`src/rtl/gci_std_display_vram_responder.sv`:
```
// VRAM-side responder: arbitration grant, command acceptance, SRAM drive and
// in-order read return through a credit-limited FIFO with requester backpressure.
module gci_std_display_vram_responder #(
   parameter int P_MEM_ADDR_N      = 19,
   parameter int P_SRAM_RD_LATENCY = 1,
   parameter int P_FIFO_DEPTH      = 4
) (
   input  logic                    iCLOCK,
   input  logic                    inRESET,
   input  logic                    iRESET_SYNC,
   input  logic                    iARBIT_REQ,
   output logic                    oARBIT_ACK,
   input  logic                    iARBIT_FINISH,
   input  logic                    iENA,
   output logic                    oBUSY,
   input  logic                    iRW,
   input  logic [P_MEM_ADDR_N-1:0] iADDR,
   input  logic [31:0]             iDATA,
   output logic                    oVALID,
   input  logic                    iBUSY,
   output logic [31:0]             oDATA,
   output logic                    oSRAM_CE,
   output logic                    oSRAM_WE,
   output logic [P_MEM_ADDR_N-1:0] oSRAM_ADDR,
   output logic [31:0]             oSRAM_DATA,
   input  logic [31:0]             iSRAM_DATA
);

   localparam int PW = $clog2(P_FIFO_DEPTH);
   localparam int CW = $clog2(P_FIFO_DEPTH + 1);
   localparam logic [CW-1:0] FULL_CNT = CW'(P_FIFO_DEPTH);
   localparam logic [CW-1:0] CNT_ONE  = CW'(1);
   localparam logic [PW:0]   PTR_ONE  = (PW + 1)'(1);

   typedef enum logic [1:0] {
      IDLE  = 2'd0,
      GRANT = 2'd1,
      WORK  = 2'd2,
      DRAIN = 2'd3
   } state_t;

   state_t                    state_r;
   logic                      ack_r;
   logic [CW-1:0]             outstanding_r;
   logic                      sram_ce_r;
   logic                      sram_we_r;
   logic [P_MEM_ADDR_N-1:0]   sram_addr_r;
   logic [31:0]               sram_data_r;
   logic [P_SRAM_RD_LATENCY-1:0] tag_r;
   logic [PW:0]               wr_ptr_r;
   logic [PW:0]               rd_ptr_r;
   logic [31:0]               fifo_mem_r [P_FIFO_DEPTH];

   logic busy_s;
   logic accept_s;
   logic rd_accept_s;
   logic push_s;
   logic pop_s;
   logic empty_s;

   // Outstanding counts reads from acceptance until pop, so it doubles as the credit counter.
   assign empty_s     = (wr_ptr_r == rd_ptr_r);
   assign busy_s      = (state_r != WORK) || (outstanding_r == FULL_CNT);
   assign accept_s    = iENA && !busy_s;
   assign rd_accept_s = accept_s && !iRW;
   assign push_s      = tag_r[P_SRAM_RD_LATENCY-1];
   assign pop_s       = !empty_s && !iBUSY;

   assign oARBIT_ACK = ack_r;
   assign oBUSY      = busy_s;
   assign oVALID     = pop_s;
   assign oDATA      = empty_s ? 32'h0000_0000 : fifo_mem_r[rd_ptr_r[PW-1:0]];
   assign oSRAM_CE   = sram_ce_r;
   assign oSRAM_WE   = sram_we_r;
   assign oSRAM_ADDR = sram_addr_r;
   assign oSRAM_DATA = sram_data_r;

   // Ownership FSM with the registered grant pulse.
   always_ff @(posedge iCLOCK or negedge inRESET) begin
      if (!inRESET) begin
         state_r <= IDLE;
         ack_r   <= 1'b0;
      end else if (iRESET_SYNC) begin
         state_r <= IDLE;
         ack_r   <= 1'b0;
      end else begin
         ack_r <= 1'b0;
         case (state_r)
            IDLE: begin
               if (iARBIT_REQ) begin
                  state_r <= GRANT;
                  ack_r   <= 1'b1;
               end
            end
            GRANT: state_r <= WORK;
            WORK: begin
               if (iARBIT_FINISH) begin
                  state_r <= DRAIN;
               end
            end
            DRAIN: begin
               if (outstanding_r == {CW{1'b0}}) begin
                  state_r <= IDLE;
               end
            end
            default: state_r <= IDLE;
         endcase
      end
   end

   // SRAM command register, read-tag pipeline, FIFO pointers and credit counter.
   always_ff @(posedge iCLOCK or negedge inRESET) begin
      if (!inRESET) begin
         sram_ce_r     <= 1'b0;
         sram_we_r     <= 1'b0;
         sram_addr_r   <= {P_MEM_ADDR_N{1'b0}};
         sram_data_r   <= 32'h0000_0000;
         tag_r         <= {P_SRAM_RD_LATENCY{1'b0}};
         wr_ptr_r      <= {(PW + 1){1'b0}};
         rd_ptr_r      <= {(PW + 1){1'b0}};
         outstanding_r <= {CW{1'b0}};
      end else if (iRESET_SYNC) begin
         sram_ce_r     <= 1'b0;
         sram_we_r     <= 1'b0;
         sram_addr_r   <= {P_MEM_ADDR_N{1'b0}};
         sram_data_r   <= 32'h0000_0000;
         tag_r         <= {P_SRAM_RD_LATENCY{1'b0}};
         wr_ptr_r      <= {(PW + 1){1'b0}};
         rd_ptr_r      <= {(PW + 1){1'b0}};
         outstanding_r <= {CW{1'b0}};
      end else begin
         if (accept_s) begin
            sram_ce_r   <= 1'b1;
            sram_we_r   <= iRW;
            sram_addr_r <= iADDR;
            sram_data_r <= iRW ? iDATA : 32'h0000_0000;
         end else begin
            sram_ce_r   <= 1'b0;
            sram_we_r   <= 1'b0;
            sram_addr_r <= {P_MEM_ADDR_N{1'b0}};
            sram_data_r <= 32'h0000_0000;
         end
         tag_r[0] <= sram_ce_r && !sram_we_r;
         for (int i = 1; i < P_SRAM_RD_LATENCY; i++) begin
            tag_r[i] <= tag_r[i-1];
         end
         if (push_s) begin
            wr_ptr_r <= wr_ptr_r + PTR_ONE;
         end
         if (pop_s) begin
            rd_ptr_r <= rd_ptr_r + PTR_ONE;
         end
         case ({rd_accept_s, pop_s})
            2'b10:   outstanding_r <= outstanding_r + CNT_ONE;
            2'b01:   outstanding_r <= outstanding_r - CNT_ONE;
            default: outstanding_r <= outstanding_r;
         endcase
      end
   end

   // Return FIFO storage; contents behind the pointers need no reset.
   always_ff @(posedge iCLOCK) begin
      if (push_s) begin
         fifo_mem_r[wr_ptr_r[PW-1:0]] <= iSRAM_DATA;
      end
   end

endmodule

```
`config.mk`:
```
export PLATFORM = ihp-sg13g2
export DESIGN_NAME = gci_std_display_vram_responder
export DESIGN_NICKNAME = d
export VERILOG_FILES = /design/src/rtl/gci_std_display_vram_responder.sv
export SDC_FILE = /design/constraint.sdc
export NUM_CORES = 1
export LEC_CHECK = 0
export BUFFER_PORTS_ARGS = -buffer_cell sg13g2_buf_2
export CAP_MARGIN = 5
export CORE_MARGIN = 20
export CORE_UTILIZATION = 25
export DETAILED_ROUTE_END_ITERATION = 7
export SLEW_MARGIN = 5
export SYNTH_ARGS = -nofsm -noshare
export SYNTH_HDL_FRONTEND = slang
export SYNTH_SLANG_ARGS = --single-unit
```
`constraint.sdc`:
```
create_clock -name iCLOCK -period 3 [get_ports iCLOCK]
set_input_delay 0.15 -clock iCLOCK [delete_from_list [all_inputs] [get_ports iCLOCK]]
set_output_delay 0.15 -clock iCLOCK [all_outputs]
set_load 0.1 [all_outputs]
```
==> results.json, run 1 <==
{
  "status": "finished, violations left",
  "violations": "fanout limit",
  "dieArea_um2": 80800,
  "drv_slew": 0,
  "initial_core_util": 0.257,
  "cts-hold-fix-buffers": 91,
  "fin_crit_sh": 0.697,
  "drt-pass1-iter-count": 4,
  "fin_skew_ns": 0.00520,
  "worstPathRequired_ns": 2.85,
  "rsz0062_at_grt": "no",
  "wirelength_um": 31200,
  "die_h_um": 284,
  "insertion_delay_ns": 0.38,
  "fin_crit_ns": 2.09,
  "ys_ff_latch": 194,
  "cts_setup_buffers": 0,
  "whs_endpoint": "oSRAM_WE",
  "n_antenna_cell": 0,
  "max-cap-violations": 0,
  "fin_tns_setup_ns": 0,
  "worstMarginPinSlew_ns": 0.551,
  "cp.arrival_ns": 1.94,
  "avgSynthCellArea_um2": 27.4,
  "hold_class": "input pin to flip-flop",
  "worst_path_most_repeated_cell": "buf_1",
  "areaGrowthSynthToFinish_pct": 36.8,
  "final_cells": 1002,
  "yosys_warnings": 1,
  "grt_pass1_vias": 6039,
  "postPlaceCellArea_um2": 17400,
  "max_stage_delay_ns": 0.44,
  "nWellTaps": 0,
  "core_um2": 58100,
  "cp_max_fo": 8,
  "grt_max_degree": 17,
  "end_kind": "output pin",
  "port-buffer-count": 178,
  "nets": 1093,
  "path_clk_slew_ns": 0.03,
  "min_from": "iRW",
  "max-slew-margin-rel": 0.780,
  "cp-start-kind": "flip-flop",
  "grt-ovfl-total": 0,
  "fmax_mhz": 479,
  "path_class": "flip-flop to output pin",
  "clock_tree.root_cell": "buf_8",
  "dpl.hpwl_um": 22300,
  "drv_fanout": 1,
  "setup_viol_count_final": 0,
  "drive_gt1_frac": 0.235,
  "seq_area_frac_synth": 0.637,
  "gp_congestion": 0.600,
  "drc": 0,
  "r2r_slack_ns": 1.27,
  "r2r_start": "state_r[0]",
  "p_leak_nw": 2510,
  "place_inst": 860,
  "io_pins": 179,
  "whs_ns": 0.0428,
  "ys_types": 30,
  "htreeDepth": 5,
  "ant_nets": 0,
  "vias": 5273,
  "cts-resized-gates": 0,
  "cp_slowest_cell": "buf_1",
  "vias_per_cell": 5.26,
  "post_drt_wl_per_cell_um": 31.1,
  "grt_pass1_wl_um": 46000,
  "syn_area_um2": 14900,
  "clock_path_buffers": 3,
  "first_iter_violations": 157,
  "ir_drop_mv": 4.42,
  "die_x_um": 284,
  "cts_tree": "built",
  "fin_area_um2": 20400,
  "power.density_nw_per_um2": 335,
  "clock-sinks": 194,
  "r2r_cells": 8,
  "cts_made_buffers": 49,
  "path_cells": "buf_1 > buf_1 > mux4_1 > and2_1 > buf_2",
  "holdPathStages": 2,
  "grt_use_total": 0.0513,
  "antenna_found_initial": 0,
  "r2r_end": "oSRAM_DATA[5]",
  "syn_inst": 544,
  "core.rowCount": 63,
  "hold_violations": 0
}
layout by cell type, fill, tap and decap left out:
master,instances
a21oi_1,3
dlygate4sd3_1,91
buf_16,16
o21ai_1,3
or2_1,1
nor3_2,2
nor2_2,1
tiehi,128
xor2_1,4
buf_2,180
nand2_1,2
buf_1,47
and2_1,85
nand3_1,4
mux4_1,32
a21o_1,1
nor2_1,13
nand2b_1,2
inv_2,1
mux2_1,132
xnor2_1,5
nand2_2,1
dfrbpq_1,194
and3_1,1
nand3b_1,3
nand2b_2,1
nor3_1,3
nand4_1,2
inv_1,7
buf_8,33
nor2b_1,4
synthesized netlist by cell type:
master,n,area share
dfrbpq_1,194,0.64
mux2_1,132,0.16
and2_1,85,0.052
mux4_1,32,0.082
buf_1,18,0.0088
nor2_1,13,0.0063
buf_2,11,0.0067
buf_8,5,0.0079
inv_1,5,0.0018
xnor2_1,5,0.0049
buf_4,4,0.0039
nand3_1,4,0.0024
nor2b_1,4,0.0024
xor2_1,4,0.0039
a21oi_1,3,0.0018
nand3b_1,3,0.0026
nor3_1,3,0.0018
o21ai_1,3,0.0018
nand2_1,2,0.00097
nand2b_1,2,0.0012
nand4_1,2,0.0015
nor3_2,2,0.0022
a21o_1,1,0.00085
and3_1,1,0.00085
inv_2,1,0.00049
nand2_2,1,0.00073
nand2b_2,1,0.00097
nor2_2,1,0.00073
or2_1,1,0.00061
tiehi,1,0.00049
metrics by stage:
| stage | setup slack [ns] | power (mW) | util |
|---|---|---|---|
| 2_1_floorplan | 1.79 | 4.26 | - |
| 3_3_place_gp | 1.27 | 4.40 | 0.300 |
| 3_5_place_dp | 1.25 | 4.41 | 0.300 |
| 4_1_cts | 0.828 | 6.90 | 0.351 |
| 5_1_grt | 0.746 | 7.06 | 0.351 |
| 6_report | 0.910 | 6.84 | 0.351 |
per-layer routing:
layer	routed length (µm)	vias to the layer above	track usage	share of wire
Metal5	0	-	0	0
Metal4	145	0	0.000267	0.0046
Metal3	14600	26	0.0880	0.47
Metal2	16400	2377	0.120	0.53
Metal1	-	2870	-	-
how the worst max path moves through the flow:
stage | start | endpoint | slack (ns) | depth (start not counted)
2_1_floorplan | rd_ptr_r[0] | outstanding_r[1] | 1.79 | 8
3_3_place_gp | rd_ptr_r[0] | oDATA[4] | 1.27 | 5
3_5_place_dp | rd_ptr_r[0] | oDATA[8] | 1.25 | 5
4_1_cts | rd_ptr_r[0] | oDATA[8] | 0.83 | 5
5_1_grt | rd_ptr_r[0] | oDATA[8] | 0.75 | 5
6_report | rd_ptr_r[0] | oDATA[2] | 0.91 | 5
layout make-up:
type / instances / area (µm²)
clock buffer: 49 / 1500
sequential: 194 / 9500
inverter: 6 / 34.5
tie: 128 / 929
timing repair buffer: 318 / 3460
fill: 3554 / 37700
clock inverter: 2 / 10.9
multi-input combinational: 305 / 4960
power by group:
| part | switching, mW | total (mW) | internal [mW] |
|---|---|---|---|
| Combinational | 0.240 | 0.588 | 0.348 |
| Sequential | 0.0814 | 3.87 | 3.78 |
| Clock | 0.802 | 2.39 | 1.59 |
sequential cells by signal, summed over array words and instances, names as in the netlist:
signal         count
oARBIT_ACK         1
outstanding_r      3
fifo_mem_r       128
rd_ptr_r           3
state_r            2
oSRAM_ADDR        19
oSRAM_WE           1
oSRAM_CE           1
wr_ptr_r           3
oSRAM_DATA        32
push_s             1
logic make-up (layout without fill, tap and decap cells):
logic type             after synthesis  in the layout  synth area share
other                                1            128          0.000487
flip-flops                         194            194             0.637
buffers and inverters               44            375            0.0296
AND/OR/NAND/NOR                    125            125            0.0770
AO/OA/AOI/OAI                        7              7           0.00450
multiplexers                       164            164             0.242
XOR/XNOR                             9              9           0.00876
critical path: cells and delay by family (launching register included):
| kind | cells | cell delay, ns |
|---|---|---|
| buffers and inverters | 3 | 0.94 |
| DFF | 1 | 0.20 |
| muxes | 1 | 0.33 |
| and+or+nand+nor | 1 | 0.08 |
(Power assumes the default switching activity.)
==> run 2: changes to the inputs <==
==> constraint.sdc (replaced) <==
create_clock -name iCLOCK -period 1.7 [get_ports iCLOCK]
set_input_delay 0.085 -clock iCLOCK [delete_from_list [all_inputs] [get_ports iCLOCK]]
set_output_delay 0.085 -clock iCLOCK [all_outputs]
set_load 0.1 [all_outputs]
==> run 2 against run 1 <==
The flow still finishes with violations (fanout limit); global-route usage grew 0.12 points; clock power grew 78%; critical path depth unchanged; largest power group unchanged.
==> results.json, run 2 (synthesized netlist as in run 1, its figures left out) <==
{
  "path_cells": "buf_2 > buf_4 > mux4_1 > and2_1 > buf_16",
  "path_clk_slew_ns": 0.03,
  "max-cap-violations": 0,
  "ir_drop_mv": 8.24,
  "die_x_um": 284,
  "finish.utilization": 0.370,
  "rsz0062_at_grt": "no",
  "insertion_delay_ns": 0.38,
  "core_um2": 58100,
  "clock-sinks": 194,
  "cts_setup_buffers": 0,
  "cp_max_fo": 7,
  "end_kind": "output pin",
  "dieArea_um2": 80800,
  "ant_nets": 0,
  "power.density_nw_per_um2": 567,
  "dpl.hpwl_um": 22600,
  "max_stage_delay_ns": 0.27,
  "whs_ns": 0.0224,
  "fin_area_um2": 21500,
  "p_leak_nw": 2490,
  "power.internal_mw": 10.2,
  "cp-start-kind": "flip-flop",
  "hold_class": "input pin to flip-flop",
  "die_h_um": 284,
  "fill_cells": 3459,
  "worstMarginPinSlew_ns": 0.447,
  "drv_fanout": 1,
  "place_inst": 868,
  "grt_pass1_wl_um": 47300,
  "fmax_mhz": 655,
  "clock_tree.root_cell": "buf_8",
  "first_iter_violations": 186,
  "drt-pass1-iter-count": 4,
  "htreeDepth": 5,
  "fin_skew_ns": 0.00689,
  "grt_max_degree": 17,
  "gp_congestion": 0.602,
  "core.rowCount": 63,
  "areaGrowthSynthToFinish_pct": 44.2,
  "nWellTaps": 0,
  "r2r_cells": 7,
  "post_drt_wl_per_cell_um": 31.7,
  "io_pins": 179,
  "wirelength_um": 31900,
  "dp_slack_ns": 0.352,
  "cts_tree": "built",
  "netSwitchingFraction": 0.167,
  "drc": 0,
  "cts_made_buffers": 49,
  "seqPwrFrac": 0.560,
  "grt_pass1_vias": 6101,
  "drv_slew": 0,
  "postPlaceCellArea_um2": 18500,
  "cp.arrival_ns": 1.44,
  "holdPathStages": 3,
  "clkPwrFrac": 0.349,
  "port-buffer-count": 178,
  "grt-ovfl-total": 0,
  "grt_use_total": 0.0525,
  "nets": 1096,
  "fin_tns_setup_ns": 0,
  "vias_per_cell": 5.36,
  "combinationalPowerShare": 0.091,
  "final_cells": 1005,
  "worstPathRequired_ns": 1.62,
  "power_mw": 12.2,
  "hold_violations": 0,
  "antenna_found_initial": 0,
  "layout_common_cells": "dfrbpq_1, buf_2, mux2_1, tiehi, dlygate4sd3_1",
  "layout_commonest_cell": "dfrbpq_1",
  "vias": 5389,
  "drive_gt1_frac": 0.252,
  "cp_slowest_cell": "mux4_1",
  "clock_path_buffers": 3,
  "n_antenna_cell": 0,
  "violations": "fanout limit",
  "p_switching_mw": 2.04,
  "largest_register_ffs": 128,
  "status": "finished, violations left",
  "initial_core_util": 0.257,
  "max-slew-margin-rel": 0.822,
  "fin_crit_sh": 0.898,
  "setup_viol_count_final": 0,
  "fin_crit_ns": 1.53,
  "path_class": "flip-flop to output pin",
  "setup_ws_ns": 0.174
}
[run 2: changes by cell type in the layout (fill, tap and decap cells not counted), sizes merged]
cell         before  now
buf             276  284
dlygate4sd3      91   86
[run 2: final timing paths]
kind,from,to,slack (ns)
worst max-delay path,rd_ptr_r[0],oDATA[21],0.17
worst max register to register,state_r[0],oSRAM_DATA[1],0.35
worst min-delay path,iRESET_SYNC,state_r[0],0.02
min in group asynchronous,inRESET,oSRAM_DATA[6],0.32
max in group asynchronous,inRESET,oSRAM_WE,0.82
worst min register to register,oSRAM_WE,push_s,0.29
[run 2: cell type report]
| type | count | area [µm²] | share of cell area |
|---|---|---|---|
| clock buffers | 49 | 1500 | 0.0700 |
| clock inverters | 2 | 10.9 | 0.000506 |
| inverters | 6 | 34.5 | 0.00160 |
| multi-input cells | 305 | 4960 | 0.231 |
| flip-flops and latches | 194 | 9510 | 0.442 |
| tie cells | 128 | 929 | 0.0432 |
| repair buffers | 321 | 4560 | 0.212 |
[run 2: metal layers]
metal,up-vias,global-route usage,wire [µm]
Metal5,-,0,0
Metal3,46,0.0894,15000
Metal2,2467,0.123,16600
Metal1,2876,-,-
Metal4,0,0.000587,314
[run 2: power groups by stage]
stage,clock [mW],sequential (mW),combinational [mW]
global placement,0,6.87,0.969
floorplan,0,6.88,0.632
finish,4.25,6.82,1.11
global route,4.53,6.85,1.19
CTS,4.35,6.83,1.11
detailed placement,0,6.88,0.979
[run 2: critical path, delay by kind of cell, from the launching register on]
family	cells	cell delay [ns]
buf+inv	3	0.45
simple gates	1	0.13
mux	1	0.27
flops	1	0.22
[run 2: timing repair]
action                                 4_1_cts  5_1_grt
resized for setup                            8        9
pin swaps                                    0        1
setup endpoints to repair                   23       28
hold buffers                                86        0
endpoints found under the hold margin      186        0
gates cloned                                 0        0
==> run 3: changes to the inputs <==
--- a/config.mk
+++ b/config.mk
@@ -10,6 +10,7 @@
 export CORE_MARGIN = 20
 export CORE_UTILIZATION = 25
 export DETAILED_ROUTE_END_ITERATION = 7
+export MAX_ROUTING_LAYER = Metal4
 export SLEW_MARGIN = 5
 export SYNTH_ARGS = -nofsm -noshare
 export SYNTH_HDL_FRONTEND = slang
==> run 3 against run 2 <==
The flow still finishes with violations (fanout limit); cell area barely moved; via count rose by 0.37%; fmax fell by 0.31%; sequential power barely moved; sequential share of layout area barely moved; utilization barely moved; critical path depth rose by 1; combinational power barely moved; critical endpoint is now oDATA[4].
==> results.json, run 3 (synthesized netlist as in run 1, its figures left out) <==
{
  "route.metal3.wl_um": 15000,
  "max-slew-margin-rel": 0.830,
  "port-buffer-count": 178,
  "p_leak_nw": 2490,
  "regArea_um2": 9510,
  "io_pins": 179,
  "clkPwrFrac": 0.348,
  "fin_tns_setup_ns": 0,
  "ant_nets": 0,
  "antenna_found_initial": 0,
  "worstMarginPinSlew_ns": 0.426,
  "place_inst": 868,
  "wl_metal4_um": 290,
  "path_clk_slew_ns": 0.03,
  "power.internal_mw": 10.2,
  "die_x_um": 284,
  "violations": "fanout limit",
  "fin_crit_ns": 1.53,
  "clock_path_buffers": 3,
  "clock-sinks": 194,
  "first_iter_violations": 178,
  "layout_common_cells": "dfrbpq_1, buf_2, mux2_1, tiehi, dlygate4sd3_1",
  "largest_register_ffs": 128,
  "drive_gt1_frac": 0.251,
  "drv_slew": 0,
  "fin_crit_sh": 0.901,
  "end_kind": "output pin",
  "path_class": "flip-flop to output pin",
  "layout_commonest_cell": "dfrbpq_1",
  "rsz0062_at_grt": "no",
  "wl_metal2_um": 16700,
  "grt_pass1_wl_um": 47400,
  "core_um2": 58100,
  "nWellTaps": 0,
  "cp-start-kind": "flip-flop",
  "seqPwrFrac": 0.560,
  "combinationalPowerShare": 0.092,
  "cts_setup_buffers": 0,
  "fill_cells": 3457,
  "clock_tree.root_cell": "buf_8",
  "r2r_cells": 7,
  "dpl.hpwl_um": 22600,
  "areaGrowthSynthToFinish_pct": 44.3,
  "grt_pass1_vias": 6123,
  "final_cells": 1006,
  "cp.arrival_ns": 1.45,
  "drv_fanout": 1,
  "cp_max_fo": 8,
  "hold_violations": 0,
  "multi_input_area_um2": 4960,
  "cts_tree": "built",
  "fin_skew_ns": 0.00674,
  "status": "finished, violations left",
  "nets": 1097,
  "p_switching_mw": 2.03,
  "gp_congestion": 0.758,
  "postPlaceCellArea_um2": 18500,
  "fin_area_um2": 21500,
  "post_drt_wl_per_cell_um": 31.8,
  "die_h_um": 284,
  "drc": 0,
  "wirelength_um": 32000,
  "drt-pass1-iter-count": 4,
  "netSwitchingFraction": 0.166,
  "core.rowCount": 63,
  "initial_core_util": 0.257,
  "holdPathStages": 5,
  "fmax_mhz": 653,
  "worstPathRequired_ns": 1.62,
  "max-cap-violations": 0,
  "hold_class": "input pin to flip-flop",
  "dieArea_um2": 80800,
  "htreeDepth": 5,
  "power.density_nw_per_um2": 566,
  "setup_viol_count_final": 0,
  "vias": 5409,
  "insertion_delay_ns": 0.38,
  "ir_drop_mv": 8.08,
  "grt_use_total": 0.0726,
  "cts_made_buffers": 49,
  "n_antenna_cell": 0,
  "vias_per_cell": 5.38,
  "grt_max_degree": 17,
  "grt-ovfl-total": 0
}
run 3: through the flow:
step	utilization	power, mW	setup slack [ns]	hold slack [ns]
after floorplan	-	7.51	0.489	0.172
after global placement	0.319	7.83	0.334	0.236
after detailed placement	0.319	7.86	0.352	0.235
after CTS	0.370	12.3	0.0104	0.000976
after global routing	0.371	12.6	0.00875	0.0284
final	0.371	12.2	0.169	0.0465
run 3: path summary, 6_finish.rpt:
| path | start | endpoint | slack (ns) |
|---|---|---|---|
| setup / recovery | wr_ptr_r[0] | oDATA[4] | 0.17 |
| hold / removal | iBUSY | rd_ptr_r[1] | 0.05 |
| setup reg to reg | state_r[0] | oSRAM_DATA[1] | 0.35 |
| hold reg to reg | oSRAM_WE | push_s | 0.28 |
| max in group asynchronous | inRESET | oSRAM_WE | 0.81 |
| min in group asynchronous | inRESET | oSRAM_DATA[6] | 0.33 |
run 3: per-layer routing:
layer / up-vias / part of all wire / GRT usage
Metal4: 0 / 0.0091 / 0.000587
Metal3: 51 / 0.47 / 0.0894
Metal1: 2878 / - / -
Metal2: 2480 / 0.52 / 0.123
Metal5: - / 0 / -
run 3: power groups by stage:
stage,clock (mW),combinational [mW],sequential [mW]
final,4.24,1.11,6.82
after global placement,0,0.969,6.87
after detailed placement,0,0.979,6.88
after CTS,4.35,1.11,6.83
after floorplan,0,0.632,6.88
after global routing,4.53,1.19,6.85
run 3: final cells by class:
cell class                      count  area share
Inverter                            6     0.00160
Tie cell                          128      0.0432
Multi-Input combinational cell    305       0.231
Sequential cell                   194       0.442
Clock buffer                       49      0.0699
Timing Repair Buffer              322       0.213
Clock inverter                      2    0.000506
run 3: what timing repair did:
item | CTS | global route
pin swaps | 0 | 1
gates resized for setup | 8 | 9
hold endpoints to repair | 186 | 1
hold buffers | 86 | 1
endpoints found under the setup margin | 23 | 28
run 3: worst max-delay path: stages, from the launching register on:
cell,delay (ns)
dfrbpq_1,0.25
xnor2_1,0.12
nand3_1,0.16
buf_2,0.15
buf_1,0.14
and2_1,0.14
buf_16,0.11
